$ cat config.mk
export PLATFORM = asap7
export DESIGN_NAME = shift_reg_universal
export DESIGN_NICKNAME = d
export VERILOG_FILES = /design/src/rtl/shift_pkg.sv /design/src/rtl/shift_reg_universal.sv
export SDC_FILE = /design/constraint.sdc
export NUM_CORES = 1
export LEC_CHECK = 0
export BUFFER_PORTS_ARGS = -buffer_cell BUFx2_ASAP7_75t_R
export CAP_MARGIN = 20
export CORE_ASPECT_RATIO = 1.75
export CORE_MARGIN = 1
export CORE_UTILIZATION = 38
export CORNER = TC
export CTS_BUF_LIST = BUFx4_ASAP7_75t_R
export CTS_CLUSTER_DIAMETER = 8
export DETAILED_ROUTE_END_ITERATION = 6
export SETUP_SLACK_MARGIN = 10.0
export SYNTH_ARGS = -nofsm -noshare
export SYNTH_HDL_FRONTEND = slang
export SYNTH_SLANG_ARGS = --single-unit
$ cat constraint.sdc
# times in ps, capacitances in fF
create_clock -name clk -period 760 [get_ports clk]
set_input_delay 114 -clock clk [delete_from_list [all_inputs] [get_ports clk]]
set_output_delay 114 -clock clk [all_outputs]
set_load 1 [all_outputs]
$ cat src/rtl/shift_pkg.sv
// Shared definitions for the universal shift register: op codes, FSM states
// and the reusable op-mux function.
package shift_pkg;

    localparam int unsigned OP_W  = 3;
    localparam int unsigned MAX_W = 64;

    localparam logic [OP_W-1:0] OP_HOLD = 3'b000;
    localparam logic [OP_W-1:0] OP_SHR  = 3'b001;
    localparam logic [OP_W-1:0] OP_SHL  = 3'b010;
    localparam logic [OP_W-1:0] OP_ROR  = 3'b011;
    localparam logic [OP_W-1:0] OP_ROL  = 3'b100;
    localparam logic [OP_W-1:0] OP_LOAD = 3'b101;
    localparam logic [OP_W-1:0] OP_CLR  = 3'b110;

    typedef enum logic [0:0] {
        S_IDLE = 1'b0,
        S_RUN  = 1'b1
    } state_t;

    // Shift/rotate ops are the only ones a burst can repeat.
    function automatic logic is_burst_op(input logic [OP_W-1:0] op);
        return (op >= OP_SHR) && (op <= OP_ROL);
    endfunction

    // Next register value for a w-bit register held zero-extended in MAX_W bits.
    function automatic logic [MAX_W-1:0] apply_op(
        input logic [OP_W-1:0]  op,
        input logic [MAX_W-1:0] q,
        input logic [MAX_W-1:0] pload,
        input int unsigned      w,
        input logic             sin_r,
        input logic             sin_l
    );
        logic [MAX_W-1:0] mask;
        logic [MAX_W-1:0] msb;
        logic [MAX_W-1:0] r;
        mask = {MAX_W{1'b1}} >> (MAX_W - w);
        msb  = (q >> (w - 1)) & MAX_W'(1);
        r    = q;
        case (op)
            OP_SHR:  r = (q >> 1) | (MAX_W'(sin_r) << (w - 1));
            OP_SHL:  r = ((q << 1) | MAX_W'(sin_l)) & mask;
            OP_ROR:  r = (q >> 1) | (MAX_W'(q[0]) << (w - 1));
            OP_ROL:  r = ((q << 1) | msb) & mask;
            OP_LOAD: r = pload & mask;
            OP_CLR:  r = '0;
            default: r = q;
        endcase
        return r;
    endfunction

endpackage

$ cat src/rtl/shift_reg_universal.sv
// Universal shift register with per-cycle op select and a burst engine that
// repeats one latched shift/rotate op nbits times. WIDTH must not exceed 64.
module shift_reg_universal #(
    parameter int unsigned WIDTH = 4,
    parameter logic [WIDTH-1:0] RESET_VAL = '0,
    localparam int unsigned CNT_W = $clog2(WIDTH) + 1
) (
    input  logic             clk,
    input  logic             rst,
    input  logic             en,
    input  logic [2:0]       mode,
    input  logic             sin_r,
    input  logic             sin_l,
    input  logic [WIDTH-1:0] pload,
    input  logic             start,
    input  logic [CNT_W-1:0] nbits,
    output logic [WIDTH-1:0] q,
    output logic             sout_r,
    output logic             sout_l,
    output logic             busy,
    output logic             done
);
    import shift_pkg::*;

    state_t           state, state_n;
    logic [CNT_W-1:0] cnt, cnt_n;
    logic [OP_W-1:0]  op_lat, op_lat_n;
    logic [WIDTH-1:0] q_n;
    logic             busy_n, done_n;
    logic [OP_W-1:0]  op_sel;
    logic [WIDTH-1:0] q_op;

    assign sout_r = q[0];
    assign sout_l = q[WIDTH-1];

    // Datapath: the burst op takes over from mode while running.
    assign op_sel = (state == S_RUN) ? op_lat : mode;
    assign q_op   = WIDTH'(apply_op(op_sel, MAX_W'(q), MAX_W'(pload), WIDTH, sin_r, sin_l));

    always_ff @(posedge clk) begin
        if (rst) begin
            state  <= S_IDLE;
            cnt    <= '0;
            op_lat <= OP_HOLD;
            q      <= RESET_VAL;
            busy   <= 1'b0;
            done   <= 1'b0;
        end else begin
            state  <= state_n;
            cnt    <= cnt_n;
            op_lat <= op_lat_n;
            q      <= q_n;
            busy   <= busy_n;
            done   <= done_n;
        end
    end

    // Next-state and output logic; en low freezes everything including done.
    always_comb begin
        state_n  = state;
        cnt_n    = cnt;
        op_lat_n = op_lat;
        q_n      = q;
        busy_n   = busy;
        done_n   = done;
        if (en) begin
            done_n = 1'b0;
            case (state)
                S_IDLE: begin
                    if (start && is_burst_op(mode)) begin
                        if (nbits != '0) begin
                            op_lat_n = mode;
                            cnt_n    = nbits;
                            state_n  = S_RUN;
                            busy_n   = 1'b1;
                        end else begin
                            done_n = 1'b1;
                        end
                    end else begin
                        q_n = q_op;
                    end
                end
                S_RUN: begin
                    q_n   = q_op;
                    cnt_n = cnt - CNT_W'(1);
                    if (cnt == CNT_W'(1)) begin
                        state_n = S_IDLE;
                        busy_n  = 1'b0;
                        done_n  = 1'b1;
                    end
                end
                default: state_n = S_IDLE;
            endcase
        end
    end

endmodule

$ cat asap7_excerpts/config.mk
# Excerpt of asap7/config.mk
# A value set with ?= is a default, which the design's own settings replace.
export DONT_USE_CELLS          = *x1p*_ASAP7* *xp*_ASAP7*
export DONT_USE_CELLS          += SDF* ICG*
export IO_PLACER_H             ?= M4
export IO_PLACER_V             ?= M5
export MIN_ROUTING_LAYER       ?= M2
export MIN_CLK_ROUTING_LAYER   ?= M4
export MAX_ROUTING_LAYER       ?= M7
$ cat asap7_excerpts/tech.lef
# Excerpt of asap7/lef/asap7_tech_1x_201209.lef
LAYER M1
  TYPE ROUTING ;
  DIRECTION VERTICAL ;
  PITCH 0.036 ;
  WIDTH 0.018 ;
END M1
LAYER M2
  TYPE ROUTING ;
  DIRECTION HORIZONTAL ;
  WIDTH 0.018 ;
  PITCH 0.045 0.036 ;
END M2
LAYER M3
  TYPE ROUTING ;
  DIRECTION VERTICAL ;
  PITCH 0.036 ;
  WIDTH 0.018 ;
END M3
LAYER M4
  TYPE ROUTING ;
  DIRECTION HORIZONTAL ;
  PITCH 0.048 ;
  WIDTH 0.024 ;
END M4
LAYER M5
  TYPE ROUTING ;
  DIRECTION VERTICAL ;
  PITCH 0.048 ;
  WIDTH 0.024 ;
END M5
LAYER M6
  TYPE ROUTING ;
  DIRECTION HORIZONTAL ;
  PITCH 0.064 ;
  WIDTH 0.032 ;
END M6
LAYER M7
  TYPE ROUTING ;
  DIRECTION VERTICAL ;
  PITCH 0.064 ;
  WIDTH 0.032 ;
  TYPE ROUTING ;
  DIRECTION VERTICAL ;
END M7
# Excerpt of asap7/lef/asap7sc7p5t_28_R_1x_220121a.lef
SITE asap7sc7p5t
  CLASS CORE ;
  SIZE 0.054 BY 0.270 ;
END asap7sc7p5t
$ cat asap7_excerpts/setRC.tcl
# Excerpt of asap7/setRC.tcl
# Resistance in kohm and capacitance in fF, per um of wire. Final timing uses extracted values instead.
set_layer_rc -layer M2 -resistance 4.62311E-02 -capacitance 1.84542E-01
set_layer_rc -layer M3 -resistance 3.63251E-02 -capacitance 1.53955E-01
set_layer_rc -layer M4 -resistance 2.03083E-02 -capacitance 1.89434E-01
set_layer_rc -layer M5 -resistance 1.93005E-02 -capacitance 1.71593E-01
set_layer_rc -layer M6 -resistance 1.18619E-02 -capacitance 1.76146E-01
set_layer_rc -layer M7 -resistance 1.25311E-02 -capacitance 1.47030E-01
set_wire_rc -signal -resistance 3.23151E-02 -capacitance 1.73323E-01
set_wire_rc -clock -resistance 5.13971E-02 -capacitance 1.44549E-01
$ cat asap7_excerpts/cells.lib
/* An excerpt, not the whole library; the values are those that the flow read. Cells: for some kinds
   of gate, the type with the most instances after synthesis (run 1). Some cells of the worst setup
   path after layout (run 1) are included. Some of that path's arcs have their delay table, in full.
   Where several tables fit an arc's edges, the slowest sets its delay; tables that set no delay on
   this path are left out. Units and nominal conditions, the same in each file, are given once.
   Everything else is left out. */
/* asap7/lib/NLDM/asap7sc7p5t_AO_RVT_TT_nldm_211120.lib.gz */
library (asap7sc7p5t_AO_RVT_TT_nldm_211120) {
  delay_model : table_lookup;
  capacitive_load_unit (1,ff);
  leakage_power_unit : "1pW";
  time_unit : "1ps";
  voltage_unit : "1V";
  input_threshold_pct_fall : 50;
  input_threshold_pct_rise : 50;
  nom_temperature : 25;
  nom_voltage : 0.7;
  output_threshold_pct_fall : 50;
  output_threshold_pct_rise : 50;
  slew_lower_threshold_pct_fall : 10;
  slew_lower_threshold_pct_rise : 10;
  slew_upper_threshold_pct_fall : 90;
  slew_upper_threshold_pct_rise : 90;
  operating_conditions (PVT_0P7V_25C) {
    process : 1;
    temperature : 25;
    voltage : 0.7;
  }
  lu_table_template (delay_template_7x7_x1) {
    variable_1 : input_net_transition;
    variable_2 : total_output_net_capacitance;
  }
  cell (AOI221x1_ASAP7_75t_R) {
    area : 0.20412;
    pin (Y) {
      direction : output;
      function : "(!A1 * !B1 * !C) + (!A1 * !B2 * !C) + (!A2 * !B1 * !C) + (!A2 * !B2 * !C)";
      timing () {
        related_pin : "B2";
        timing_sense : negative_unate;
        timing_type : combinational;
        when : "(A1 * !A2 * B1 * !C)";
        cell_rise (delay_template_7x7_x1) {
          index_1 ("5, 10, 20, 40, 80, 160, 320");
          index_2 ("0.72, 1.44, 2.88, 5.76, 11.52, 23.04, 46.08");
          values ( \
            "13.506, 17.7106, 26.064, 42.7138, 75.9678, 142.487, 275.414", \
            "14.8802, 19.101, 27.4676, 44.1081, 77.3775, 143.839, 276.81", \
            "17.4617, 21.7238, 30.0734, 46.7096, 80.0583, 146.479, 279.432", \
            "21.3203, 26.3189, 35.1858, 51.9759, 85.2842, 151.643, 284.655", \
            "26.5633, 32.9107, 43.6517, 62.1808, 95.6275, 162.12, 294.866", \
            "33.2562, 41.3997, 55.1912, 77.9245, 115.556, 182.893, 315.375", \
            "41.4684, 52.3513, 70.6792, 100.269, 146.35, 223.13, 357.449" \
          );
        }
      }
    }
    pin (A1) {
      direction : input;
      capacitance : 0.882277;
    }
    pin (A2) {
      direction : input;
      capacitance : 0.835462;
    }
    pin (B1) {
      direction : input;
      capacitance : 0.88196;
    }
    pin (B2) {
      direction : input;
      capacitance : 0.841105;
    }
    pin (C) {
      direction : input;
      capacitance : 0.869254;
    }
  }
}
/* asap7/lib/NLDM/asap7sc7p5t_INVBUF_RVT_TT_nldm_220122.lib.gz */
library (asap7sc7p5t_INVBUF_RVT_TT_nldm_211120) {
  cell (INVx1_ASAP7_75t_R) {
    area : 0.04374;
    leakage_power () {
      value : 51.1588;
    }
    pin (Y) {
      direction : output;
      function : "!A";
    }
    pin (A) {
      direction : input;
      capacitance : 0.619928;
    }
  }
}
/* asap7/lib/NLDM/asap7sc7p5t_OA_RVT_TT_nldm_211120.lib.gz */
library (asap7sc7p5t_OA_RVT_TT_nldm_211120) {
  cell (OA211x2_ASAP7_75t_R) {
    area : 0.11664;
    leakage_power () {
      value : 158.446;
    }
    pin (Y) {
      direction : output;
      function : "(A1 * B * C) + (A2 * B * C)";
    }
    pin (A1) {
      direction : input;
      capacitance : 0.488092;
    }
    pin (A2) {
      direction : input;
      capacitance : 0.516908;
    }
    pin (B) {
      direction : input;
      capacitance : 0.393812;
    }
    pin (C) {
      direction : input;
      capacitance : 0.404454;
    }
  }
}
/* asap7/lib/NLDM/asap7sc7p5t_SEQ_RVT_TT_nldm_220123.lib */
library (asap7sc7p5t_SEQ_RVT_TT_nldm_220123) {
  lu_table_template (delay_template_7x7) {
    variable_1 : input_net_transition;
    variable_2 : total_output_net_capacitance;
  }
  cell (DFFHQNx1_ASAP7_75t_R) {
    area : 0.2916;
    leakage_power () {
      value : 229.737;
    }
    pin (QN) {
      direction : output;
      function : "IQN";
      timing () {
        related_pin : "CLK";
        timing_sense : non_unate;
        timing_type : rising_edge;
        cell_rise (delay_template_7x7) {
          index_1 ("5, 10, 20, 40, 80, 160, 320");
          index_2 ("0.72, 1.44, 2.88, 5.76, 11.52, 23.04, 46.08");
          values ( \
            "46.8856, 51.7585, 59.6949, 73.0025, 96.6372, 142.289, 233.065", \
            "48.6113, 53.4897, 61.4278, 74.7336, 98.3684, 144.016, 234.801", \
            "51.8696, 56.7494, 64.6866, 77.9935, 101.628, 147.28, 238.056", \
            "57.2704, 62.1524, 70.0953, 83.3979, 107.046, 152.682, 243.462", \
            "64.7174, 69.5804, 77.5282, 90.8352, 114.478, 160.117, 250.894", \
            "74.8327, 79.7006, 87.6505, 100.964, 124.6, 170.263, 261.046", \
            "88.0252, 92.9301, 100.866, 114.184, 137.832, 183.475, 274.383" \
          );
        }
      }
    }
    pin (CLK) {
      direction : input;
      capacitance : 0.474736;
    }
    pin (D) {
      direction : input;
      capacitance : 0.558822;
    }
    ff (IQN,IQNN) {
      clocked_on : "CLK";
      next_state : "!D";
    }
  }
}
/* asap7/lib/NLDM/asap7sc7p5t_SIMPLE_RVT_TT_nldm_211120.lib.gz */
library (asap7sc7p5t_SIMPLE_RVT_TT_nldm_211120) {
  cell (AND2x2_ASAP7_75t_R) {
    area : 0.08748;
    leakage_power () {
      value : 149.786;
    }
    pin (Y) {
      direction : output;
      function : "(A * B)";
    }
    pin (A) {
      direction : input;
      capacitance : 0.483326;
    }
    pin (B) {
      direction : input;
      capacitance : 0.526322;
    }
  }
  cell (NAND2x1_ASAP7_75t_R) {
    area : 0.08748;
    leakage_power () {
      value : 91.2355;
    }
    pin (Y) {
      direction : output;
      function : "(!A) + (!B)";
    }
    pin (A) {
      direction : input;
      capacitance : 0.990183;
    }
    pin (B) {
      direction : input;
      capacitance : 0.990331;
    }
  }
}
== Cells and area after synthesis (run 1), for the excerpt's cell types ==
Instances and area
  DFFHQNx1: number 13, area of all instances 3.791 µm²
  NAND2x1: number 12, area of all instances 1.050 µm²
  INVx1: number 12, area of all instances 0.525 µm²
  OA211x2: number 8, area of all instances 0.933 µm²
  AND2x2: number 8, area of all instances 0.700 µm²
  AOI221x1: number 5, area of all instances 1.021 µm²
  other types (20): number 46, area of all instances 5.103 µm²
  all cells: number 104, area of all instances 13.122 µm²

== Slew, load and delay along the final worst setup path (run 1) ==
Loads are pin plus wire capacitance. Wire resistance can move a delay away from a plain table lookup.
Launch
  kind: register -> register
  clock arrival at the launching flip-flop: 48.5 ps
Arc by arc
  DFFHQNx1: timing arc CLK to QN, edge in and out rise to rise, input wire delay 0.0 ps, input transition 17.0 ps, load capacitance 11.09 fF, arc delay 97.2 ps, output arrival 145.7 ps
  INVx4: timing arc A to Y, edge in and out rise to fall, input wire delay 3.5 ps, input transition 111.8 ps, load capacitance 9.57 fF, arc delay 32.7 ps, output arrival 182.0 ps
  NAND2x1: timing arc B to Y, edge in and out fall to rise, input wire delay 0.8 ps, input transition 42.9 ps, load capacitance 3.44 fF, arc delay 32.9 ps, output arrival 215.6 ps
  AND4x2: timing arc D to Y, edge in and out rise to rise, input wire delay 0.3 ps, input transition 40.6 ps, load capacitance 2.80 fF, arc delay 45.5 ps, output arrival 261.4 ps
  AOI221x1: timing arc B1 to Y, edge in and out rise to fall, input wire delay 0.4 ps, input transition 23.3 ps, load capacitance 3.26 fF, arc delay 33.6 ps, output arrival 295.4 ps
  OA211x2: timing arc C to Y, edge in and out fall to fall, input wire delay 0.3 ps, input transition 56.6 ps, load capacitance 1.00 fF, arc delay 54.5 ps, output arrival 350.2 ps
  AOI221x1: timing arc B2 to Y, edge in and out fall to rise, input wire delay 0.1 ps, input transition 14.3 ps, load capacitance 0.75 fF, arc delay 16.1 ps, output arrival 366.4 ps
At the end point
  data arrival time: 366.5 ps
  required time: 795.9 ps
  path slack: 429.4 ps

==> results of run 1 <==
-- worst paths after layout --
| kind | from | endpoint | slack (ps) | depth (start not counted) |
|---|---|---|---|---|
| worst min register to register | busy$_SDFFE_PP0P_ | busy$_SDFFE_PP0P_ | 60 | 1 |
| worst min-delay path | busy$_SDFFE_PP0P_ | busy$_SDFFE_PP0P_ | 60 | 1 |
| worst max register to register | state$_SDFFE_PP0P_ | q[2]$_SDFFE_PP0P_ | 429 | 6 |
| worst max-delay path | state$_SDFFE_PP0P_ | q[2]$_SDFFE_PP0P_ | 429 | 6 |
-- registers in the layout (all words and copies together) (netlist names) --
signal and flops:
busy 1, cnt 3, done 1, op_lat 3, q 4, state 1
-- layer usage --
| metal | up-vias | wire length (um) | GRT usage |
|---|---|---|---|
| M4 | 12 | 20 | 0.0200 |
| M7 | - | 0 | 0 |
| M1 | 419 | - | - |
| M2 | 557 | 88 | 0.0949 |
| M6 | 0 | 0 | 0 |
| M3 | 50 | 156 | 0.134 |
| M5 | 0 | 12 | 0.0240 |
-- cell type report --
cell class	instances	area (um^2)	area share
Clock buffer	4	0.408	0.0249
Inverter	13	0.612	0.0374
Multi-Input combinational cell	72	8.27	0.504
Sequential cell	13	3.79	0.231
Tap cell	56	1.63	0.0996
Timing Repair Buffer	23	1.68	0.102
-- cells by family (layout without fill, tap and decap cells) --
| family | Yosys count | count (layout) |
|---|---|---|
| flip-flops | 13 | 13 |
| buffers and inverters | 19 | 40 |
| AND/OR/NAND/NOR | 29 | 29 |
| AO/OA/AOI/OAI | 43 | 43 |
-- power by group --
group	switching (mW)	internal [mW]
clock	0.00670	0.00941
sequential	0.00154	0.0224
combinational	0.00829	0.00747
-- cells in the final DEF, fill, tap and decap left out, drive strengths merged --
cell	synthesis	layout
NOR2	1	1
OA22	1	1
AND2	8	8
OAI22	1	1
INV	13	13
AOI221	5	5
DFFHQN	13	13
AO22	2	2
AO32	2	2
BUF	6	27
OA211	8	8
AO21	7	7
AOI22	4	4
OA21	1	1
OR3	3	3
AND3	2	2
AOI211	2	2
OR2	2	2
AOI21	5	5
NAND2	12	12
AO222	1	1
AND4	1	1
OAI21	4	4
-- through the flow --
| stage | instances | worst slack, ps |
|---|---|---|
| 2_1_floorplan | 104 | 458 |
| 3_3_place_gp | 177 | 422 |
| 3_5_place_dp | 177 | 417 |
| 4_1_cts | 181 | 432 |
| 5_1_grt | 181 | 414 |
| 6_report | 181 | 429 |
==> summary.md, run 1 <==
The net count after synthesis came out at 120. The tools report the initial core utilization as 0.397. For the layout filler cell count, the log shows 186. The number of I/O port buffers came out at 23. Detailed placement finished with a half-perimeter wire length of 234 um. Clock-pin slew was measured on the worst setup and hold paths at 17 ps.

The tools report the number of distinct standard cells referenced by the synthesized netlist as 26. Global-route usage over all layers: 0.0572. Ranked by total cell area, the synthesized netlist is headed by DFFHQNx1_ASAP7_75t_R (29%), NAND2x1_ASAP7_75t_R (8.0%), AOI221x1_ASAP7_75t_R (7.8%). For the maximum operating frequency, the log shows 3030 MHz. Summing all placed instances gives a cell area of 16.0 um^2.

The cell area that synthesis handed to floorplanning was 13.1 um^2. Yosys instantiated no cell more often than DFFHQNx1_ASAP7_75t_R. For the worst-skew pair, the clock arrives at the later sink with an insertion delay of 49 ps. After routing the design area is 16.4 um^2.

The post-route clock period utilization is 0.435. The sequential share of the synthesized area was 0.289. Setup clock skew after layout: 1.82 ps. In this run the power density over the cells is 3410 nW/um^2. The area share of the largest cell type after synthesis is 0.289, and the total of hold buffers inserted after clock tree synthesis is 0. The sum of internal, switching and leakage power was 0.0558 mW; the synthesis-to-layout area growth was 24.9%. The violation count after the first detailed-route iteration was 22.

After detailed routing, the average wire length per cell comes to 1.54 um. The overall overflow remaining after global route is 0. After synthesis the netlist holds a flip-flop and latch count of 13. The fraction of the mapped netlist area in simple logic gates works out to 0.202.

The signal on the critical path passes through INVx4 > NAND2x1 > AND4x2 > AOI221x1 > OA211x2 > AOI221x1. The largest family of logic cells by synthesized area was compound AO/OA/AOI/OAI gates. After clock tree synthesis, the repair step resized 0 gates. The total of warnings raised by yosys was 1. Clock tree synthesis found a total of 13 sinks. During I/O placement, the number of pins put on the boundary was 24. Max-cap violations in this run came to 0. STA classifies the critical path startpoint as a register. The first global-routing pass estimated 465 um of wire. The floorplan step defined a die boundary enclosing 63.0 um^2. Summed over all failing endpoints, the final setup total negative slack is 0 ps.

The compound-cell area share of the yosys netlist was 0.428; the number of diodes was 0. The region available for standard cell placement spans 33.1 um^2. The logs give 1042 for the number of global-route vias before repair and 3 for the clock buffer count from CTS. The transition time of the tightest slew-check pin is 112 ps. The tools report the number of buffers on the longest clock path as 2. TritonCTS built the clock tree. The detailed-route DRC error count is 0. In the synthesized netlist, the cells that appear most often are DFFHQNx1_ASAP7_75t_R (13), INVx1_ASAP7_75t_R (12), NAND2x1_ASAP7_75t_R (12). Dividing the detail-routed via count by the number of cells gives 5.73.

The fraction of final layout cells with drive strength greater than 1 was 0.400; the number of rows in the core area was 28. Type of the tightest min-delay check: register to register. The run gives 0 as the hold violation total from the final report.

Maximum cell stage delay along the critical path: 97 ps. The category of the critical setup timing path was register to register. The tools report the root buffer cell as BUFx4_ASAP7_75t_R. Of all nets on the critical path, the largest fanout is 11. The first detailed-routing pass ran for 4 iterations. Across all hold checks on the routed design, the worst slack comes to 60.2 ps. The H-tree depth is 1, and the fraction of the mapped netlist area in adder cells is 0.

Among the stages of the critical path, the cell type that occurs most often is AOI221x1_ASAP7_75t_R. In this run the mean area of a mapped cell was 0.126 um^2. After technology mapping, the gate count stands at 104. Data on the critical path arrives at its endpoint at 367 ps. The flow ran to the end, and the final reports show no timing, DRC or antenna violations.

Number of buffer and inverter instances along the worst setup path: 1. Measured along the y axis, the die boundary spans 9.77 um. STA puts the critical path data required time at 796 ps. The tools report the total of endpoints with negative setup slack in the final report as 0. The smallest clock period supported by the final layout is computed as 331 ps. Of all cell types, the one taking the most synthesized area is DFFHQNx1_ASAP7_75t_R. IR analysis of the VDD net gives a maximum drop of 0.00102 V. The horizontal die dimension is 6.44 um, and the total wirelength of the detailed-routed design is 278 um. The total via count in the routed design came out at 1038. The tools report the number of slew-limit violations in the final report as 0.

The worst-case headroom to the max-slew limit was 0.651; the share of flip-flops with an asynchronous set or reset after synthesis was 0. The tools report the number of buffers inserted by post-CTS setup repair as 0. The final core utilization was 0.496; the final layout net count was 142. The global placer's final weighted congestion is 0.523, and the number of routed nets with antenna violations is 0.

The category of the worst setup path capture point is a register. Among all flip-flop cells after synthesis, the most frequent one is DFFHQNx1_ASAP7_75t_R. In this run the static leakage power is 12.4 nW. For the pin count of the biggest net entering global routing, the log shows 12. The kind of cell with the highest combined delay along the critical path is compound AO/OA/AOI/OAI gates. Setup repair after global routing left no endpoint under its margin. Area share of xor/xnor cells in the synthesized design: 0. The master of the slowest instance on the critical path was DFFHQNx1_ASAP7_75t_R.
(Power assumes the default switching activity.)
==> run 2, diff against run 1 <==
==> constraint.sdc (replaced) <==
# times in ps, capacitances in fF
create_clock -name clk -period 310 [get_ports clk]
set_input_delay 46.5 -clock clk [delete_from_list [all_inputs] [get_ports clk]]
set_output_delay 46.5 -clock clk [all_outputs]
set_load 1 [all_outputs]
==> run 2 against run 1 <==
Net effect: core utilization grew 0.26 points; largest cell class unchanged; count of clock-buffer cells in the layout unchanged; highest routed layer unchanged; register-to-register slack got worse by 400 ps; combinational power is 150% higher; critical path depth stayed put; maximum frequency increased by 18%; via count is 1.6% lower; die area did not move; wire length fell by 2.5%; non-clock buffer count increased by 1; critical endpoint is now q[1]$_SDFFE_PP0P_; global-route usage down 0.21 points.
==> summary.md, run 2 (same netlist as run 1, synthesis figures left out) <==
The worst setup path is captured at a register. The number of flip-flops under the largest register name is 4 (unchanged), and the H-tree depth is 1 (unchanged). The final layout net count is 143 (+0.70%), and the transition time of the tightest slew-check pin is 76.7 ps (-35.1 ps). The endpoint identified for the worst register-to-register timing path is q[1]$_SDFFE_PP0P_. Setup repair after global routing left no endpoint under its margin. The sequential cell area was 3.79 um^2 (unchanged).

The total wirelength of the detailed-routed design came out at 271 um (-2.5%). The TritonCTS sink count is 13 (unchanged), and the post-route clock period utilization is 0.901 (+0.466). The standby leakage power is 12.6 nW (+1.5%), and the area occupied by multi-input gates is 8.27 um^2 (unchanged). The logs give 16.5 um^2 (+0.53%) for the summed area of non-filler cells in the final layout and 31 ps (-399 ps) for the setup slack of the worst register-to-register path. The source of the critical timing path was state$_SDFFE_PP0P_.

The quantity of gates resized following cts was 0 (unchanged). The count of non-filler cells in the finished layout came out at 182 (+0.55%). The total negative slack came out at 0 ps (unchanged).

The worst-case headroom to the max-slew limit is 0.760 (+0.110). The I/O pin count came out at 24 (unchanged). The run gives 0.00220 V (+120%) as the maximum ir drop on the vdd rail. The run finished with clean final reports. The logs give 202 (+8.6%) for the layout filler cell count and 344 ps (-452 ps) for the required arrival time at the worst endpoint. For the first-pass iteration count of the detailed router, the log shows 2 (-2). The worst hold-check slack came out at 22.9 ps (-37.3 ps). The run gives 0 (unchanged) as the number of diodes. STA classifies the critical path startpoint as a register. The run gives 0.397 (unchanged) as the initial core utilization. The detailed-route wire length per cell is 1.49 um (-3.1%).

Type of the tightest min-delay check: input port to register. The core footprint was 33.1 um^2 (unchanged). The fraction of final layout cells with drive strength greater than 1 is 0.405 (+0.00476), and the maximum operating frequency is 3580 MHz (+18%). The HPWL after detailed placement is 225 um (-3.9%), and the total via count in the routed design is 1021 (-1.6%). The run gives 49 ps (about the same) as the clock latency at the later pin of the worst-skew pair. The tree is rooted in a BUFx4_ASAP7_75t_R.

Clock buffer count from CTS: 3 (unchanged). The startpoint of the worst register-to-register path is state$_SDFFE_PP0P_. The horizontal die dimension was 6.44 um (unchanged). TritonCTS built the clock tree. The total instance count after detailed placement was 178 (+0.56%); the number of buffers inserted by post-CTS setup repair was 0 (unchanged). The number of routed nets with antenna violations was 0 (unchanged); the detailed-route DRC error count was 0 (unchanged).

For the global-route usage over all layers, the log shows 0.0551 (-0.00205). The total of endpoints with negative setup slack in the final report is 0 (unchanged). Global-route wire length before repair: 451 um (-3.0%). The tools report the setup clock skew after layout as 1.98 ps (+0.165 ps).

The category of the critical setup timing path was register to register. The data arrival time at the worst-slack endpoint was 313 ps (-53 ps). The area of the die is 63.0 um^2 (unchanged), and the depth of the most critical reg-to-reg path is 6 (unchanged). Setup slack after placement: 32.5 ps (-385 ps). The overall overflow remaining after global route was 0 (unchanged); the power density over the cells was 8310 nW/um^2 (+140%). In the final layout, the registers with the most flip-flops are q x4, cnt x3, op_lat x3. The run gives 11 (-1) as the pin count of the biggest net entering global routing. Ranked by flip-flop count, first place goes to q.

The number of rows in the core area is 28 (unchanged), and the final critical path time including I/O delays and setup is 279 ps (-51.3 ps). The average via count per standard cell is 5.61 (-2.2%). Leaving out fill and tap cells, the most frequent cell in the layout is BUFx2_ASAP7_75t_R.

The number of I/O port buffers came out at 23 (unchanged). The number of buffers on the longest clock path came out at 2 (unchanged). The library cells used most frequently in the layout, excluding fill and tap cells, are BUFx2_ASAP7_75t_R (23), DFFHQNx1_ASAP7_75t_R (13), INVx1_ASAP7_75t_R (12), NAND2x1_ASAP7_75t_R (12). For the number of slew-limit violations in the final report, the log shows 0 (unchanged). The tools report the total of hold buffers inserted after clock tree synthesis as 0 (unchanged). For the number of global-route vias before repair, the log shows 1023 (-1.8%). The critical path ends at q[1]$_SDFFE_PP0P_. The die outline height came out at 9.77 um (unchanged).

The area growth from synthesis to layout is 25.6%. The run gives 0 (unchanged) as the hold violation total from the final report. The biggest fanout along the worst timing path is 10 (-1), and the global placer's final weighted congestion is 0.504 (-3.5%). The worst setup slack after layout was 30.7 ps (-399 ps).

The clock-pin slew on the worst setup and hold paths was 18 ps (about the same). The violation count after the first detailed-route iteration is 10 (-55%). The tools report the max-cap check violation count as 0 (unchanged). The tools report the placed cell area as 16.1 um^2 (+0.55%).
-- run 2: through the flow --
step / utilization / power [mW]
6_report: 0.498 / 0.137
5_1_grt: 0.498 / 0.141
4_1_cts: 0.498 / 0.137
3_5_place_dp: 0.486 / 0.0994
3_3_place_gp: 0.486 / 0.0992
2_1_floorplan: - / 0.0898
-- run 2: worst max-delay path, stage by stage, from the launching register on --
cell and delay (ps):
DFFHQNx1_ASAP7_75t_R 64, INVx4_ASAP7_75t_R 20, NAND2x1_ASAP7_75t_R 27, AND4x2_ASAP7_75t_R 46, AOI221x1_ASAP7_75t_R 34, OA211x2_ASAP7_75t_R 54, AOI221x1_ASAP7_75t_R 16
-- run 2: worst min-delay path by stage --
stage,slack (ps),endpoint,startpoint,cells past startpoint
global route,24,state$_SDFFE_PP0P_,rst,2
floorplan,56,busy$_SDFFE_PP0P_,busy$_SDFFE_PP0P_,1
global placement,59,busy$_SDFFE_PP0P_,busy$_SDFFE_PP0P_,1
detailed placement,58,busy$_SDFFE_PP0P_,busy$_SDFFE_PP0P_,1
CTS,24,state$_SDFFE_PP0P_,rst,2
finish,23,state$_SDFFE_PP0P_,rst,2
-- run 2: power breakdown --
part	switching, mW	internal [mW]
Combinational	0.0208	0.0185
Sequential	0.00330	0.0549
Clock	0.0163	0.0231
-- run 2: area by class of cell --
cell class / instances / share of cell area
inverter: 13 / 0.0372
sequential: 13 / 0.230
tap: 56 / 0.0991
timing repair buffer: 24 / 0.107
multi-input combinational: 72 / 0.502
clock buffer: 4 / 0.0248
-- run 2: metal layers --
layer	part of all wire	GRT usage	vias to the layer above	routed length, um
M7	0	0	-	0
M6	0	0	0	0
M5	0.037	0.0233	0	10
M4	0.074	0.0246	12	20
M3	0.54	0.120	37	147
M2	0.34	0.0978	551	93
M1	-	-	421	-
==> run 3, diff against run 2 <==
--- a/config.mk
+++ b/config.mk
@@ -11,7 +11,7 @@
 export CORE_MARGIN = 1
 export CORE_UTILIZATION = 38
 export CORNER = TC
-export CTS_BUF_LIST = BUFx4_ASAP7_75t_R
+export CTS_BUF_LIST = BUFx8_ASAP7_75t_R
 export CTS_CLUSTER_DIAMETER = 8
 export DETAILED_ROUTE_END_ITERATION = 6
 export SETUP_SLACK_MARGIN = 10.0
==> run 3 against run 2 <==
Net effect: first-iteration DRC count stayed put; critical path type unchanged; worst hold slack better by 7.4 ps; highest routed layer unchanged; count of clock-buffer cells in the layout is 1 lower; clock skew is 0.70 ps lower.
==> summary.md, run 3 (same netlist as run 1, synthesis figures left out) <==
Register ranked first by flip-flop count: q. The run gives 1028 (+0.69%) as the total via count in the routed design. The sum of internal, switching and leakage power was 0.149 mW (+8.7%).

The number of slew-limit violations in the final report was 0 (unchanged); the total negative slack was 0 ps (unchanged). The depth of the most critical reg-to-reg path was 6 (unchanged); the initial core utilization was 0.397 (unchanged). The logs give 3590 MHz (+0.39%) for the maximum operating frequency and 28 (unchanged) for the number of rows in the core area.

The startpoint identified for the worst hold timing path is rst. Total of hold buffers inserted after clock tree synthesis: 0 (unchanged). The total wirelength of the detailed-routed design is 270 um (-0.37%), and the clock-pin slew on the worst setup and hold paths is 13 ps (-5 ps).

The clock latency at the later pin of the worst-skew pair came out at 43 ps (-6 ps). The number of routed nets with antenna violations is 0 (unchanged), and the number of global-route vias before repair is 1020 (-0.29%). For the max-cap check violation count, the log shows 0 (unchanged). For the sequential cell area, the log shows 3.79 um^2 (unchanged).

The tools report the global-route wire length before repair as 449 um (-0.44%). The global placer's final weighted congestion was 0.504 (unchanged); the required arrival time at the worst endpoint was 338 ps (-6 ps). For the total of endpoints with negative setup slack in the final report, the log shows 0 (unchanged). The run gives 12.8 nW (+2.1%) as the standby leakage power.

Leaving out fill and tap cells, the most frequent cells in the layout are BUFx2_ASAP7_75t_R (23), INVx1_ASAP7_75t_R (13), DFFHQNx1_ASAP7_75t_R (13). The tools report the total instance count after detailed placement as 178 (unchanged). The most common library cell in the layout ignoring fill and taps is BUFx2_ASAP7_75t_R.

The run gives 24 (unchanged) as the I/O pin count. First-pass iteration count of the detailed router: 2 (unchanged). The data arrival time at the worst-slack endpoint is 306 ps (-7 ps). The number of I/O port buffers was 23 (unchanged). The worst setup path is captured at a register. The count of non-filler cells in the finished layout was 182 (unchanged); the average via count per standard cell was 5.65 (+0.69%). Tracing the worst setup path back leads to its startpoint at state$_SDFFE_PP0P_.

The biggest fanout along the worst timing path works out to 10 (unchanged). The transition time of the tightest slew-check pin was 76.7 ps (-0.0141 ps); the detailed-route wire length per cell was 1.48 um (-0.37%). The area of the die is 63.0 um^2 (unchanged), and the number of buffers inserted by post-CTS setup repair is 0 (unchanged). The H-tree depth is 1 (unchanged), and the post-route M2 wirelength is 92 um (-1.1%).

The run gives 2 (unchanged) as the number of buffers on the longest clock path. The root buffer cell was BUFx8_ASAP7_75t_R. The power density over the cells was 8940 nW/um^2 (+7.6%); the M3 wirelength from detailed routing was 148 um (+0.68%). The global-route usage over all layers is 0.0550 (-0.000113), and the violation count after the first detailed-route iteration is 10 (unchanged). The worst hold path belongs to the class input port to register.

Worst-case headroom to the max-slew limit: 0.760 (about the same). The tools report the core footprint as 33.1 um^2 (unchanged). The fraction of final layout cells with drive strength greater than 1 is 0.397 (-0.00794), and the maximum ir drop on the vdd rail is 0.00269 V (+22%). The horizontal die dimension is 6.44 um (unchanged), and the final critical path time including I/O delays and setup is 278 ps (-1.10 ps). For the setup clock skew after layout, the log shows 1.28 ps (-0.697 ps). The run gives 16.1 um^2 (unchanged) as the placed cell area.

Startpoint of the worst register-to-register path: state$_SDFFE_PP0P_. The area occupied by multi-input gates is 8.27 um^2 (unchanged). The run gives 30.3 ps (+7.37 ps) as the worst hold-check slack. The category of the critical setup timing path was register to register.

In this run the critical register-to-register path is captured at q[1]$_SDFFE_PP0P_. Summed area of non-filler cells in the final layout: 16.6 um^2 (+0.97%). Setup repair after global routing left no endpoint under its margin.

The layout filler cell count was 203 (+0.50%); the die outline height was 9.77 um (unchanged). TritonCTS built the clock tree. Quantity of gates resized following cts: 0 (unchanged). The flow ran to the end, and the final reports show no timing, DRC or antenna violations. The number of diodes was 0 (unchanged); the detailed-route DRC error count was 0 (unchanged).

The hold violation total from the final report was 0 (unchanged); the number of flip-flops under the largest register name was 4 (unchanged). The tools report the pin count of the biggest net entering global routing as 11 (unchanged). The TritonCTS sink count was 13 (unchanged); the post-route clock period utilization was 0.897 (-0.00353). The HPWL after detailed placement came out at 225 um (unchanged). The final layout net count was 143 (unchanged). The M4 layer wire length in the routed design came out at 20 um (unchanged). In the final layout, the registers with the most flip-flops are q x4, cnt x3, op_lat x3. The overall overflow remaining after global route was 0 (unchanged).

For the setup slack of the worst register-to-register path, the log shows 32 ps (about the same). The critical path ends at q[1]$_SDFFE_PP0P_. Clock buffer count from CTS: 3 (unchanged). The startpoint class of the critical path is a register. The synthesis-to-layout area growth came out at 26.8%.
## run 3: cell types whose count changed in the layout (fill, tap and decap cells not counted)
cell,before,now
BUFx4_ASAP7_75t_R,4,0
BUFx8_ASAP7_75t_R,0,3
INVx1_ASAP7_75t_R,12,13
## run 3: final cells by class
class	count	share of cell area
sequential	13	0.228
timing repair buffer	24	0.106
inverter	13	0.0368
clock inverter	1	0.00263
multi-input combinational	72	0.497
clock buffer	3	0.0316
tap	56	0.0982
## run 3: worst max-delay path: stages (launching register included)
cell	delay [ps]
DFFHQNx1_ASAP7_75t_R	63
INVx4_ASAP7_75t_R	20
NAND2x1_ASAP7_75t_R	27
AND4x2_ASAP7_75t_R	46
AOI221x1_ASAP7_75t_R	34
OA211x2_ASAP7_75t_R	54
AOI221x1_ASAP7_75t_R	16
## run 3: metrics by stage
| stage | util | worst slack [ps] |
|---|---|---|
| global route | 0.503 | 24.3 |
| global placement | 0.486 | 37.3 |
| CTS | 0.503 | 34.3 |
| detailed placement | 0.486 | 32.5 |
| floorplan | - | 45.7 |
| finish | 0.503 | 31.8 |
## run 3: how the worst min path moves through the flow
| stage | slack [ps] | to | cells past startpoint |
|---|---|---|---|
| 4_1_cts | 31 | state$_SDFFE_PP0P_ | 2 |
| 5_1_grt | 32 | state$_SDFFE_PP0P_ | 2 |
| 3_5_place_dp | 58 | busy$_SDFFE_PP0P_ | 1 |
| 2_1_floorplan | 56 | busy$_SDFFE_PP0P_ | 1 |
| 3_3_place_gp | 59 | busy$_SDFFE_PP0P_ | 1 |
| 6_report | 30 | cnt[2]$_SDFFE_PP0P_ | 2 |
## run 3: power by group
part | leakage (nW) | switching [mW] | internal, mW
logic | 9.21 | 0.0208 | 0.0185
clock network | 0.742 | 0.0174 | 0.0334
registers | 2.90 | 0.00330 | 0.0553
total | 12.8 | 0.0416 | 0.107
## run 3: per-layer routing
metal / share of wire / track usage / vias to the layer above
M4: 0.074 / 0.0246 / 11
M6: 0 / 0 / 0
M2: 0.34 / 0.0978 / 556
M3: 0.55 / 0.120 / 40
M7: 0 / 0 / -
M5: 0.033 / 0.0233 / 0
M1: - / - / 421
